==> src/rtl/stg_mo_if.sv <==
// -----------------------------------------------------------------------------
// stg_mo_if : data-memory port of the memory-operation stage (stg_mo).
//
// Carries one req/ack transaction at a time. The stage (master) raises
// ow_mem_req with direction/address/write data held stable until the memory
// (slave) returns iw_mem_ack; read data is valid in the ack cycle.
//
// Signals
//   ow_mem_req    stage -> mem   request pending
//   ow_mem_we     stage -> mem   1 = write, 0 = read
//   ow_mem_addr   stage -> mem   ADDR_W address
//   ow_mem_wdata  stage -> mem   DATA_W write data
//   iw_mem_ack    mem -> stage   completion, rdata valid this cycle
//   iw_mem_rdata  mem -> stage   DATA_W read data
// -----------------------------------------------------------------------------
interface stg_mo_if #(
   parameter int ADDR_W = 48,
   parameter int DATA_W = 24
);
   logic              ow_mem_req;
   logic              ow_mem_we;
   logic [ADDR_W-1:0] ow_mem_addr;
   logic [DATA_W-1:0] ow_mem_wdata;
   logic              iw_mem_ack;
   logic [DATA_W-1:0] iw_mem_rdata;

   modport master (
      output ow_mem_req,
      output ow_mem_we,
      output ow_mem_addr,
      output ow_mem_wdata,
      input  iw_mem_ack,
      input  iw_mem_rdata
   );

   modport slave (
      input  ow_mem_req,
      input  ow_mem_we,
      input  ow_mem_addr,
      input  ow_mem_wdata,
      output iw_mem_ack,
      output iw_mem_rdata
   );
endinterface

==> src/rtl/stg_mo.sv <==
// -----------------------------------------------------------------------------
// stg_mo : pipeline stage 5, memory operation (feeds writeback).
//
// ALU ops pass through one register stage. Loads/stores are latched, issued on
// the data-memory port (stg_mo_if, master side) and the stage stalls upstream
// until the memory acks; the completed op is then presented to writeback.
//
// Optional feature: define MO_TIMEOUT_EN to enable a BUSY timeout counter
// (TIMEOUT_CYC cycles) that aborts the access and pulses ow_fault. Without the
// macro BUSY waits indefinitely and ow_fault is tied low.
//
// Ports
//   iw_clk, iw_rst        clock, asynchronous active-high reset
//   iw_valid .. iw_result op from stage 4 (pc, instr, opc, load/store flags,
//                         memory address, store data, GP target, ALU result)
//   ow_stall              upstream must hold its inputs (state BUSY)
//   mem                   data-memory req/ack port
//   ow_valid .. ow_result op presented to writeback (registered)
//   ow_fault              one-cycle memory timeout abort flag
// -----------------------------------------------------------------------------
module stg_mo #(
   parameter int DATA_W   = 24,
   parameter int ADDR_W   = 48,
   parameter int TGT_GP_W = 4,
   parameter int OPC_W    = 8
`ifdef MO_TIMEOUT_EN
   ,
   parameter int TIMEOUT_CYC = 255
`endif
) (
   input  logic                iw_clk,
   input  logic                iw_rst,
   input  logic                iw_valid,
   input  logic [ADDR_W-1:0]   iw_pc,
   input  logic [DATA_W-1:0]   iw_instr,
   input  logic [OPC_W-1:0]    iw_opc,
   input  logic                iw_is_load,
   input  logic                iw_is_store,
   input  logic [ADDR_W-1:0]   iw_mem_addr,
   input  logic [DATA_W-1:0]   iw_store_data,
   input  logic [TGT_GP_W-1:0] iw_tgt_gp,
   input  logic                iw_tgt_gp_we,
   input  logic [DATA_W-1:0]   iw_result,
   output logic                ow_stall,
   stg_mo_if.master            mem,
   output logic                ow_valid,
   output logic [ADDR_W-1:0]   ow_pc,
   output logic [DATA_W-1:0]   ow_instr,
   output logic [OPC_W-1:0]    ow_opc,
   output logic [TGT_GP_W-1:0] ow_tgt_gp,
   output logic                ow_tgt_gp_we,
   output logic [DATA_W-1:0]   ow_result,
   output logic                ow_fault
);

   typedef enum logic [0:0] {
      ST_IDLE = 1'b0,
      ST_BUSY = 1'b1
   } state_t;

   state_t state_r, state_s;

   // memory port registers
   logic              req_r,       req_s;
   logic              mem_we_r,    mem_we_s;
   logic [ADDR_W-1:0] mem_addr_r,  mem_addr_s;
   logic [DATA_W-1:0] mem_wdata_r, mem_wdata_s;

   // op latched while its memory access is outstanding
   logic [ADDR_W-1:0]   lat_pc_r,        lat_pc_s;
   logic [DATA_W-1:0]   lat_instr_r,     lat_instr_s;
   logic [OPC_W-1:0]    lat_opc_r,       lat_opc_s;
   logic                lat_is_load_r,   lat_is_load_s;
   logic [TGT_GP_W-1:0] lat_tgt_gp_r,    lat_tgt_gp_s;
   logic                lat_tgt_gp_we_r, lat_tgt_gp_we_s;
   logic [DATA_W-1:0]   lat_result_r,    lat_result_s;

   // writeback output registers
   logic                wb_valid_r,     wb_valid_s;
   logic [ADDR_W-1:0]   wb_pc_r,        wb_pc_s;
   logic [DATA_W-1:0]   wb_instr_r,     wb_instr_s;
   logic [OPC_W-1:0]    wb_opc_r,       wb_opc_s;
   logic [TGT_GP_W-1:0] wb_tgt_gp_r,    wb_tgt_gp_s;
   logic                wb_tgt_gp_we_r, wb_tgt_gp_we_s;
   logic [DATA_W-1:0]   wb_result_r,    wb_result_s;

   logic mem_ack_s;

`ifdef MO_TIMEOUT_EN
   // Abort fires on the BUSY cycle that brings the count up to TIMEOUT_CYC.
   localparam logic [7:0] TO_LAST_C = 8'(TIMEOUT_CYC - 1);

   logic [7:0] to_cnt_r, to_cnt_s;
   logic       fault_r,  fault_s;
`endif

   // An ack only counts while a request is actually outstanding.
   assign mem_ack_s = mem.iw_mem_ack & req_r;

   // Next-state, memory-port and writeback next values.
   always_comb begin
      state_s         = state_r;
      req_s           = req_r;
      mem_we_s        = mem_we_r;
      mem_addr_s      = mem_addr_r;
      mem_wdata_s     = mem_wdata_r;
      lat_pc_s        = lat_pc_r;
      lat_instr_s     = lat_instr_r;
      lat_opc_s       = lat_opc_r;
      lat_is_load_s   = lat_is_load_r;
      lat_tgt_gp_s    = lat_tgt_gp_r;
      lat_tgt_gp_we_s = lat_tgt_gp_we_r;
      lat_result_s    = lat_result_r;
      // bubble by default: valid/we drop, the rest of WB holds
      wb_valid_s      = 1'b0;
      wb_pc_s         = wb_pc_r;
      wb_instr_s      = wb_instr_r;
      wb_opc_s        = wb_opc_r;
      wb_tgt_gp_s     = wb_tgt_gp_r;
      wb_tgt_gp_we_s  = 1'b0;
      wb_result_s     = wb_result_r;
`ifdef MO_TIMEOUT_EN
      to_cnt_s        = to_cnt_r;
      fault_s         = 1'b0;
`endif

      case (state_r)
         ST_IDLE: begin
            if (iw_valid && (iw_is_load || iw_is_store)) begin
               // load wins when both flags are set
               lat_pc_s        = iw_pc;
               lat_instr_s     = iw_instr;
               lat_opc_s       = iw_opc;
               lat_is_load_s   = iw_is_load;
               lat_tgt_gp_s    = iw_tgt_gp;
               lat_tgt_gp_we_s = iw_tgt_gp_we;
               lat_result_s    = iw_result;
               req_s           = 1'b1;
               mem_we_s        = iw_is_store & ~iw_is_load;
               mem_addr_s      = iw_mem_addr;
               mem_wdata_s     = iw_store_data;
               state_s         = ST_BUSY;
`ifdef MO_TIMEOUT_EN
               to_cnt_s        = 8'd0;
`endif
            end else if (iw_valid) begin
               wb_valid_s     = 1'b1;
               wb_pc_s        = iw_pc;
               wb_instr_s     = iw_instr;
               wb_opc_s       = iw_opc;
               wb_tgt_gp_s    = iw_tgt_gp;
               wb_tgt_gp_we_s = iw_tgt_gp_we;
               wb_result_s    = iw_result;
            end else begin
               wb_valid_s = 1'b0;
            end
         end

         ST_BUSY: begin
            if (mem_ack_s) begin
               req_s          = 1'b0;
               state_s        = ST_IDLE;
               wb_valid_s     = 1'b1;
               wb_pc_s        = lat_pc_r;
               wb_instr_s     = lat_instr_r;
               wb_opc_s       = lat_opc_r;
               wb_tgt_gp_s    = lat_tgt_gp_r;
               wb_tgt_gp_we_s = lat_tgt_gp_we_r & lat_is_load_r;
               wb_result_s    = lat_is_load_r ? mem.iw_mem_rdata : lat_result_r;
            end else begin
`ifdef MO_TIMEOUT_EN
               if (to_cnt_r == TO_LAST_C) begin
                  // give up: present the op without a GP write and flag it
                  req_s          = 1'b0;
                  state_s        = ST_IDLE;
                  to_cnt_s       = to_cnt_r + 8'd1;
                  fault_s        = 1'b1;
                  wb_valid_s     = 1'b1;
                  wb_pc_s        = lat_pc_r;
                  wb_instr_s     = lat_instr_r;
                  wb_opc_s       = lat_opc_r;
                  wb_tgt_gp_s    = lat_tgt_gp_r;
                  wb_tgt_gp_we_s = 1'b0;
                  wb_result_s    = lat_result_r;
               end else begin
                  to_cnt_s = to_cnt_r + 8'd1;
               end
`else
               state_s = ST_BUSY;
`endif
            end
         end

         default: begin
            state_s = ST_IDLE;
            req_s   = 1'b0;
         end
      endcase
   end

   // State and datapath registers; reset drops any outstanding request at once.
   always_ff @(posedge iw_clk or posedge iw_rst) begin
      if (iw_rst) begin
         state_r         <= ST_IDLE;
         req_r           <= 1'b0;
         mem_we_r        <= 1'b0;
         mem_addr_r      <= {ADDR_W{1'b0}};
         mem_wdata_r     <= {DATA_W{1'b0}};
         lat_pc_r        <= {ADDR_W{1'b0}};
         lat_instr_r     <= {DATA_W{1'b0}};
         lat_opc_r       <= {OPC_W{1'b0}};
         lat_is_load_r   <= 1'b0;
         lat_tgt_gp_r    <= {TGT_GP_W{1'b0}};
         lat_tgt_gp_we_r <= 1'b0;
         lat_result_r    <= {DATA_W{1'b0}};
         wb_valid_r      <= 1'b0;
         wb_pc_r         <= {ADDR_W{1'b0}};
         wb_instr_r      <= {DATA_W{1'b0}};
         wb_opc_r        <= {OPC_W{1'b0}};
         wb_tgt_gp_r     <= {TGT_GP_W{1'b0}};
         wb_tgt_gp_we_r  <= 1'b0;
         wb_result_r     <= {DATA_W{1'b0}};
      end else begin
         state_r         <= state_s;
         req_r           <= req_s;
         mem_we_r        <= mem_we_s;
         mem_addr_r      <= mem_addr_s;
         mem_wdata_r     <= mem_wdata_s;
         lat_pc_r        <= lat_pc_s;
         lat_instr_r     <= lat_instr_s;
         lat_opc_r       <= lat_opc_s;
         lat_is_load_r   <= lat_is_load_s;
         lat_tgt_gp_r    <= lat_tgt_gp_s;
         lat_tgt_gp_we_r <= lat_tgt_gp_we_s;
         lat_result_r    <= lat_result_s;
         wb_valid_r      <= wb_valid_s;
         wb_pc_r         <= wb_pc_s;
         wb_instr_r      <= wb_instr_s;
         wb_opc_r        <= wb_opc_s;
         wb_tgt_gp_r     <= wb_tgt_gp_s;
         wb_tgt_gp_we_r  <= wb_tgt_gp_we_s;
         wb_result_r     <= wb_result_s;
      end
   end

`ifdef MO_TIMEOUT_EN
   // Timeout counter and one-cycle fault flag.
   always_ff @(posedge iw_clk or posedge iw_rst) begin
      if (iw_rst) begin
         to_cnt_r <= 8'd0;
         fault_r  <= 1'b0;
      end else begin
         to_cnt_r <= to_cnt_s;
         fault_r  <= fault_s;
      end
   end

   assign ow_fault = fault_r;
`else
   assign ow_fault = 1'b0;
`endif

   assign ow_stall         = (state_r == ST_BUSY);
   assign mem.ow_mem_req   = req_r;
   assign mem.ow_mem_we    = mem_we_r;
   assign mem.ow_mem_addr  = mem_addr_r;
   assign mem.ow_mem_wdata = mem_wdata_r;
   assign ow_valid         = wb_valid_r;
   assign ow_pc            = wb_pc_r;
   assign ow_instr         = wb_instr_r;
   assign ow_opc           = wb_opc_r;
   assign ow_tgt_gp        = wb_tgt_gp_r;
   assign ow_tgt_gp_we     = wb_tgt_gp_we_r;
   assign ow_result        = wb_result_r;

endmodule
==> src/flat_wrapper.sv <==
// flat-port wrapper written by rule: the top's interface ports become plain ports
module stg_mo_flat 
#(
   parameter int DATA_W   = 24,
   parameter int ADDR_W   = 48,
   parameter int TGT_GP_W = 4,
   parameter int OPC_W    = 8

)
  (iw_clk, iw_rst, iw_valid, iw_pc, iw_instr, iw_opc, iw_is_load, iw_is_store, iw_mem_addr, iw_store_data, iw_tgt_gp, iw_tgt_gp_we, iw_result, ow_stall, ow_valid, ow_pc, ow_instr, ow_opc, ow_tgt_gp, ow_tgt_gp_we, ow_result, ow_fault, mem_ow_mem_req, mem_ow_mem_we, mem_ow_mem_addr, mem_ow_mem_wdata, mem_iw_mem_ack, mem_iw_mem_rdata);
  stg_mo_if #(.ADDR_W(ADDR_W), .DATA_W(DATA_W)) mem_i ();
  input  logic iw_clk;
  input  logic iw_rst;
  input  logic iw_valid;
  input  logic [ADDR_W-1:0] iw_pc;
  input  logic [DATA_W-1:0] iw_instr;
  input  logic [OPC_W-1:0] iw_opc;
  input  logic iw_is_load;
  input  logic iw_is_store;
  input  logic [ADDR_W-1:0] iw_mem_addr;
  input  logic [DATA_W-1:0] iw_store_data;
  input  logic [TGT_GP_W-1:0] iw_tgt_gp;
  input  logic iw_tgt_gp_we;
  input  logic [DATA_W-1:0] iw_result;
  output logic ow_stall;
  output logic ow_valid;
  output logic [ADDR_W-1:0] ow_pc;
  output logic [DATA_W-1:0] ow_instr;
  output logic [OPC_W-1:0] ow_opc;
  output logic [TGT_GP_W-1:0] ow_tgt_gp;
  output logic ow_tgt_gp_we;
  output logic [DATA_W-1:0] ow_result;
  output logic ow_fault;
  output wire logic [$bits(mem_i.ow_mem_req)-1:0] mem_ow_mem_req;
  output wire logic [$bits(mem_i.ow_mem_we)-1:0] mem_ow_mem_we;
  output wire logic [$bits(mem_i.ow_mem_addr)-1:0] mem_ow_mem_addr;
  output wire logic [$bits(mem_i.ow_mem_wdata)-1:0] mem_ow_mem_wdata;
  input wire logic [$bits(mem_i.iw_mem_ack)-1:0] mem_iw_mem_ack;
  input wire logic [$bits(mem_i.iw_mem_rdata)-1:0] mem_iw_mem_rdata;
  assign mem_ow_mem_req = mem_i.ow_mem_req;
  assign mem_ow_mem_we = mem_i.ow_mem_we;
  assign mem_ow_mem_addr = mem_i.ow_mem_addr;
  assign mem_ow_mem_wdata = mem_i.ow_mem_wdata;
  assign mem_i.iw_mem_ack = mem_iw_mem_ack;
  assign mem_i.iw_mem_rdata = mem_iw_mem_rdata;
  stg_mo #(.DATA_W(DATA_W), .ADDR_W(ADDR_W), .TGT_GP_W(TGT_GP_W), .OPC_W(OPC_W)) u_core (.iw_clk(iw_clk), .iw_rst(iw_rst), .iw_valid(iw_valid), .iw_pc(iw_pc), .iw_instr(iw_instr), .iw_opc(iw_opc), .iw_is_load(iw_is_load), .iw_is_store(iw_is_store), .iw_mem_addr(iw_mem_addr), .iw_store_data(iw_store_data), .iw_tgt_gp(iw_tgt_gp), .iw_tgt_gp_we(iw_tgt_gp_we), .iw_result(iw_result), .ow_stall(ow_stall), .mem(mem_i), .ow_valid(ow_valid), .ow_pc(ow_pc), .ow_instr(ow_instr), .ow_opc(ow_opc), .ow_tgt_gp(ow_tgt_gp), .ow_tgt_gp_we(ow_tgt_gp_we), .ow_result(ow_result), .ow_fault(ow_fault));
endmodule
==> config.mk <==
export PLATFORM = asap7
export DESIGN_NAME = stg_mo_flat
export DESIGN_NICKNAME = d
export VERILOG_FILES = /design/src/rtl/stg_mo_if.sv /design/src/rtl/stg_mo.sv /design/src/flat_wrapper.sv
export SDC_FILE = /design/constraint.sdc
export NUM_CORES = 1
export LEC_CHECK = 0
export ABC_CLOCK_PERIOD_IN_PS = 2000
export BUFFER_PORTS_ARGS = -buffer_cell BUFx2_ASAP7_75t_R
export CAP_MARGIN = 5
export CORE_MARGIN = 1
export CORE_UTILIZATION = 35
export CORNER = BC
export DETAILED_ROUTE_END_ITERATION = 6
export GPL_TIMING_DRIVEN = 0
export PLACE_DENSITY = 0.58
export SETUP_SLACK_MARGIN = 15.0
export SYNTH_ARGS = -nofsm -noshare
export SYNTH_HDL_FRONTEND = slang
export SYNTH_SLANG_ARGS = --single-unit
==> constraint.sdc <==
# times in ps, capacitances in fF
create_clock -name iw_clk -period 2000 [get_ports iw_clk]
set_clock_uncertainty 15 [all_clocks]
set_input_delay 300 -clock iw_clk [delete_from_list [all_inputs] [get_ports iw_clk]]
set_output_delay 300 -clock iw_clk [all_outputs]
set_load 1 [all_outputs]
==> impl_metrics.json, run 1 <==
{
  "status": "finished, final reports clean",
  "place_area_um2": 255,
  "grt_pass1_vias": 14100,
  "cts_num_sinks": 295,
  "finalPower_w": 0.00116,
  "nets": 2315,
  "post_cts_resized": 0,
  "worstSetupPathType": "flop to primary output",
  "synth_area_leaders": "DFFASRHQNx1 (54%), OA21x2 (13%), NAND2x1 (12%)",
  "relSlewSlack_pct": 56.4,
  "final_layout_size_suffix_gt1_share_pct": 41.6,
  "drv_slew": 0,
  "avgSynthCellArea_um2": 0.149,
  "critPathMaxFanout": 10,
  "wl_m3_um": 2420,
  "rows": 89,
  "path_clk_slew_ps": 15,
  "area_growth_pct": 26.9,
  "hp-class": "flop to flop",
  "cts_tree": "built",
  "cts_root_buf": "BUFx8",
  "vias": 15100,
  "p_per_area_nw_per_um2": 4410,
  "synth_cell_types": 21,
  "rsz0062_at_grt": "false",
  "required_ps": 1685,
  "wire_per_inst_um": 2.40,
  "crit_buf_inv": 5,
  "ios": 397,
  "grt_overflow": 0,
  "layout.filler_cells": 3050,
  "fin_setup_tns_ps": 0,
  "p_leak_nw": 136,
  "worstSkewPairLatency_ps": 70,
  "fmaxAchievable_mhz": 1830,
  "min_period_ps": 547,
  "vias_per_cell": 6.58,
  "seqCellArea_um2": 112,
  "final_area_um2": 262,
  "syn-cell-area_um2": 206,
  "ir_drop_mv": 0.977,
  "cts_htree_levels": 1,
  "diodes": 0,
  "critPathTopFamily": "buffers and inverters",
  "maxCapViolCount": 0,
  "die_area_um2": 691,
  "grt_pass1_wl_um": 8220,
  "totalWireLength_um": 5510,
  "die_y_um": 26.3,
  "hold_buffers": 0,
  "initial_utilization_pct": 35.4,
  "mostFrequentLayoutCells": "BUFx2 (450), DFFASRHQNx1 (295), TIEHIx1 (295), NAND2x1 (293), OA21x2 (265)",
  "multiInputGateArea_um2": 76.9,
  "gp_congestion": 0.604,
  "die_w_um": 26.3,
  "critPathLaunchType": "flop",
  "drt_iter0_markers": 269,
  "path_cells": "BUFx6f, INVx3, BUFx3, BUFx2, BUFx2",
  "portBuffers": 395,
  "ys_warn_count": 1,
  "route.m4.wl_um": 736,
  "drtPass1Iterations": 4,
  "synth_top_area_share_pct": 54.2,
  "finalCritPeriodShare_pct": 27.4,
  "hold_violations": 0,
  "finalSetupViolations": 0,
  "route.detailed.drc": 0,
  "final_common_cell": "BUFx2",
  "dp_hpwl_um": 4150,
  "post-cts-setup-buffer-count": 0,
  "synth_largest_area_cell": "DFFASRHQNx1",
  "crit_slowest_cell": "DFFASRHQNx1",
  "yosysSeqAreaShare_pct": 54.2,
  "crit_path_max_incr_delay_ps": 43,
  "worst_pin_slew_ps": 140,
  "synth_seq_cells": 295,
  "drt-m2-wl_um": 2100,
  "grt_max_degree": 59,
  "arrival_ps": 232,
  "grt_usage_pct": 9.38,
  "end_kind": "primary output",
  "cts_made_buffers": 18,
  "drt.antenna.violating_nets": 0,
  "worst_hold_slack_ps": 33.2,
  "crit_top_cell": "BUFx2",
  "syn_inst": 1390,
  "core_um2": 583,
  "clockBufferDepth": 3
}
-- flip-flops by register name, summed over array words and instances, names as in the netlist, 4 cells and up --
| register | cells |
|---|---|
| u_core.mem.ow_mem_addr | 48 |
| u_core.lat_tgt_gp_r | 4 |
| u_core.ow_result | 24 |
| u_core.ow_tgt_gp | 4 |
| u_core.lat_instr_r | 24 |
| u_core.mem.ow_mem_wdata | 24 |
| u_core.lat_result_r | 24 |
| u_core.ow_pc | 48 |
| u_core.ow_instr | 24 |
| u_core.lat_opc_r | 8 |
| u_core.lat_pc_r | 48 |
| u_core.ow_opc | 8 |
-- synth_stat cells (all sizes together) --
cell type / instances
AND2: 2
AND3: 25
AO21: 86
AO221: 24
AO32: 3
BUF: 93
DFFASRHQN: 295
INV: 191
NAND2: 293
NOR2: 1
OA21: 265
OA33: 1
OAI21: 24
OR2: 85
TIEHI: 1
TIELO: 1
-- layout make-up --
cell class / count / area share, %
Tap cell: 178 / 1.98
Inverter: 191 / 3.22
Sequential cell: 295 / 42.7
Clock inverter: 4 / 0.145
Timing Repair Buffer: 400 / 11.6
Buffer: 93 / 3.54
Clock buffer: 27 / 2.56
Tie cell: 296 / 4.94
Multi-Input combinational cell: 809 / 29.3
-- layer usage --
layer	track usage, %	share of wire (%)
M7	0.144	0.18
M6	0	0
M5	2.69	4.5
M4	5.32	13
M3	17.5	44
M2	20.8	38
-- cell families after synthesis --
logic type	share of synthesized area, %
simple gates	17.2
compound gates	20.0
flops	54.2
buf+inv	8.57
other cells	0.0424
-- worst register-to-register path, stage by stage, from the launching register on --
cell and delay [ps]:
DFFASRHQNx1 43, BUFx6f 17, NAND2x1 9, OA33x2 27
BUFx6f 16, INVx3 23, BUFx6f 20, BUFx6f 24
OA21x2 19
-- where the power goes --
part	switching (W)	internal, W	total (W)
clock	0.0000816	0.0000938	0.000175
combinational	0.000246	0.000280	0.000526
sequential	0.0000674	0.000387	0.000455
-- worst paths after layout --
| path | start | to | slack (ps) | depth (start not counted) |
|---|---|---|---|---|
| worst max-delay path | u_core.ow_stall$_DFF_PP0_ | ow_stall | 1453 | 5 |
| max in group asynchronous | iw_rst | u_core.ow_instr[14]$_DFFE_PP0P_ | 1592 | 4 |
| worst max register to register | u_core.ow_stall$_DFF_PP0_ | u_core.ow_pc[11]$_DFFE_PP0P_ | 1774 | 8 |
| min in group asynchronous | iw_rst | u_core.lat_pc_r[16]$_DFFE_PP0P_ | 228 | 2 |
| worst min-delay path | u_core.mem.ow_mem_addr[4]$_DFFE_PP0P_ | u_core.mem.ow_mem_addr[4]$_DFFE_PP0P_ | 33 | 2 |
| worst min register to register | u_core.mem.ow_mem_addr[4]$_DFFE_PP0P_ | u_core.mem.ow_mem_addr[4]$_DFFE_PP0P_ | 33 | 2 |
-- stage by stage --
step / utilization (%) / instances / worst slack, ps
after floorplan: - / 1684 / 1122
after global placement: 43.5 / 2257 / 917
after detailed placement: 43.8 / 2262 / 1508
after CTS: 45.0 / 2293 / 1450
after global routing: 45.0 / 2293 / 1443
final: 45.0 / 2293 / 1453
Power figures use the tool's default switching activity.
==> run 2: changes to the inputs <==
Settings changed: ABC_CLOCK_PERIOD_IN_PS 2000 to 510.
Clock period 2000 ps to 510 ps, I/O delays scaled along.
==> run 2 against run 1 <==
Non-clock buffer count up 7; register-to-register slack lost 1500 ps; sequential cell count unchanged; final area is 0.21% higher; combinational power rose to 3.9 times the previous value; critical endpoint unchanged.
==> impl_metrics.json, run 2 (synthesis results as in run 1) <==
{
  "maxCapViolCount": 0,
  "die_y_um": 26.3,
  "crit_path_max_incr_delay_ps": 43,
  "status": "finished, final reports clean",
  "final_cells": 2301,
  "area_growth_pct": 27.2,
  "final_layout_size_suffix_gt1_share_pct": 41.8,
  "core_um2": 583,
  "clockBufferDepth": 3,
  "drt.antenna.violating_nets": 0,
  "critPathMaxFanout": 10,
  "cts_tree": "built",
  "reg2reg_depth": 6,
  "die_area_um2": 691,
  "portBuffers": 395,
  "cp.depth": 5,
  "intPower_w": 0.00297,
  "final_common_cell": "BUFx2",
  "cts_num_sinks": 295,
  "p_per_area_nw_per_um2": 17300,
  "required_ps": 419,
  "power_switching_w": 0.00156,
  "grt_pass1_vias": 14100,
  "grt_max_degree": 94,
  "drtPass1Iterations": 4,
  "drt-m2-wl_um": 2030,
  "min_period_ps": 320,
  "totalWireLength_um": 5450,
  "mostFrequentLayoutCells": "BUFx2 (459), DFFASRHQNx1 (295), TIEHIx1 (295), NAND2x1 (293), OA21x2 (265)",
  "end_kind": "primary output",
  "fmaxAchievable_mhz": 3120,
  "crit_buf_inv": 5,
  "p_sw_share_pct": 34.5,
  "wire_per_inst_um": 2.37,
  "ios": 397,
  "cts_made_buffers": 18,
  "rows": 89,
  "route.m4.wl_um": 774,
  "rsz0062_at_grt": "false",
  "die_w_um": 26.3,
  "hp-class": "input port to flop",
  "crit_slowest_cell": "DFFASRHQNx1",
  "hold_violations": 0,
  "vias": 14900,
  "finalPower_w": 0.00454,
  "fin_setup_tns_ps": 0,
  "worstSkewPairLatency_ps": 67,
  "finalCritPeriodShare_pct": 62.8,
  "route.detailed.drc": 0,
  "initial_utilization_pct": 35.4,
  "relSlewSlack_pct": 5.26,
  "path_clk_slew_ps": 21,
  "worst_pin_slew_ps": 303,
  "grt_usage_pct": 9.29,
  "grt_overflow": 0,
  "place_inst": 2260,
  "diodes": 0,
  "layout.filler_cells": 3008,
  "worstSetupPathType": "flop to primary output",
  "nets": 2322,
  "dp_hpwl_um": 4100,
  "cts_root_buf": "BUFx8",
  "grt_pass1_wl_um": 8170,
  "critPathTopFamily": "buffers and inverters",
  "gp_congestion": 0.584,
  "ir_drop_mv": 3.37,
  "path_cells": "BUFx6f, INVx3, BUFx3, BUFx2, BUFx2",
  "wl_m3_um": 2400,
  "critPathLaunchType": "flop",
  "drv_slew": 0,
  "p_seq_share_pct": 39.3,
  "cts_htree_levels": 1,
  "finalSetupViolations": 0,
  "vias_per_cell": 6.49,
  "drt_iter0_markers": 319,
  "arrival_ps": 229,
  "post_cts_resized": 0,
  "p_clk_share_pct": 15.3,
  "p_leak_nw": 136,
  "worstHoldPathCells": 2,
  "power_frac_comb_pct": 45.4,
  "crit_top_cell": "BUFx2"
}
[run 2: stage by stage]
stage	worst slack [ps]	area (µm²)	hold slack (ps)	utilization (%)
4_1_cts	185	262	0.116	45.0
3_3_place_gp	0.0274	253	33.0	43.5
5_1_grt	174	263	0.0284	45.1
2_1_floorplan	141	219	31.8	-
6_report	190	263	3.27	45.1
3_5_place_dp	241	254	33.0	43.7
[run 2: layer usage]
metal	GRT usage (%)	vias up	share of wire, %
M1	-	5525	-
M6	0	0	0
M2	20.8	8260	37
M5	2.49	0	4.5
M7	0	-	0
M4	5.53	205	14
M3	17.2	953	44
[run 2: final timing paths]
| kind | end | slack [ps] | from |
|---|---|---|---|
| worst max register to register | u_core.ow_result[12]$_DFFE_PP0P_ | 286 | u_core.ow_stall$_DFF_PP0_ |
| max in group asynchronous | u_core.lat_instr_r[22]$_DFFE_PP0P_ | 286 | iw_rst |
| worst min register to register | u_core.mem.ow_mem_addr[7]$_DFFE_PP0P_ | 33 | u_core.mem.ow_mem_addr[7]$_DFFE_PP0P_ |
| worst max-delay path | ow_stall | 190 | u_core.ow_stall$_DFF_PP0_ |
| worst min-delay path | u_core.mem.ow_mem_wdata[22]$_DFFE_PP0P_ | 3 | iw_store_data[22] |
| min in group asynchronous | u_core.ow_pc[14]$_DFFE_PP0P_ | 16 | iw_rst |
[run 2: power groups by stage]
| stage | sequential (W) | clock (W) | combinational [W] |
|---|---|---|---|
| 2_1_floorplan | 0.00179 | 0 | 0.00155 |
| 3_3_place_gp | 0.00182 | 0 | 0.00206 |
| 3_5_place_dp | 0.00180 | 0 | 0.00207 |
| 4_1_cts | 0.00178 | 0.000708 | 0.00208 |
| 5_1_grt | 0.00181 | 0.000731 | 0.00217 |
| 6_report | 0.00178 | 0.000696 | 0.00206 |
[run 2: what timing repair did]
item,in CTS,in global routing
hold buffers,1,8
setup buffers,0,0
endpoints found under the hold margin,1,9
setup endpoints to repair,0,0
[run 2: final cells by class]
type	instances	area [µm²]	area share [%]
Tap cell	178	5.19	1.98
Timing Repair Buffer	407	30.4	11.6
Tie cell	296	12.9	4.93
Clock buffer	25	6.36	2.42
Sequential cell	295	112	42.6
Multi-Input combinational cell	809	76.9	29.3
Inverter	191	8.49	3.23
Buffer	93	9.29	3.54
Clock inverter	7	1.22	0.466
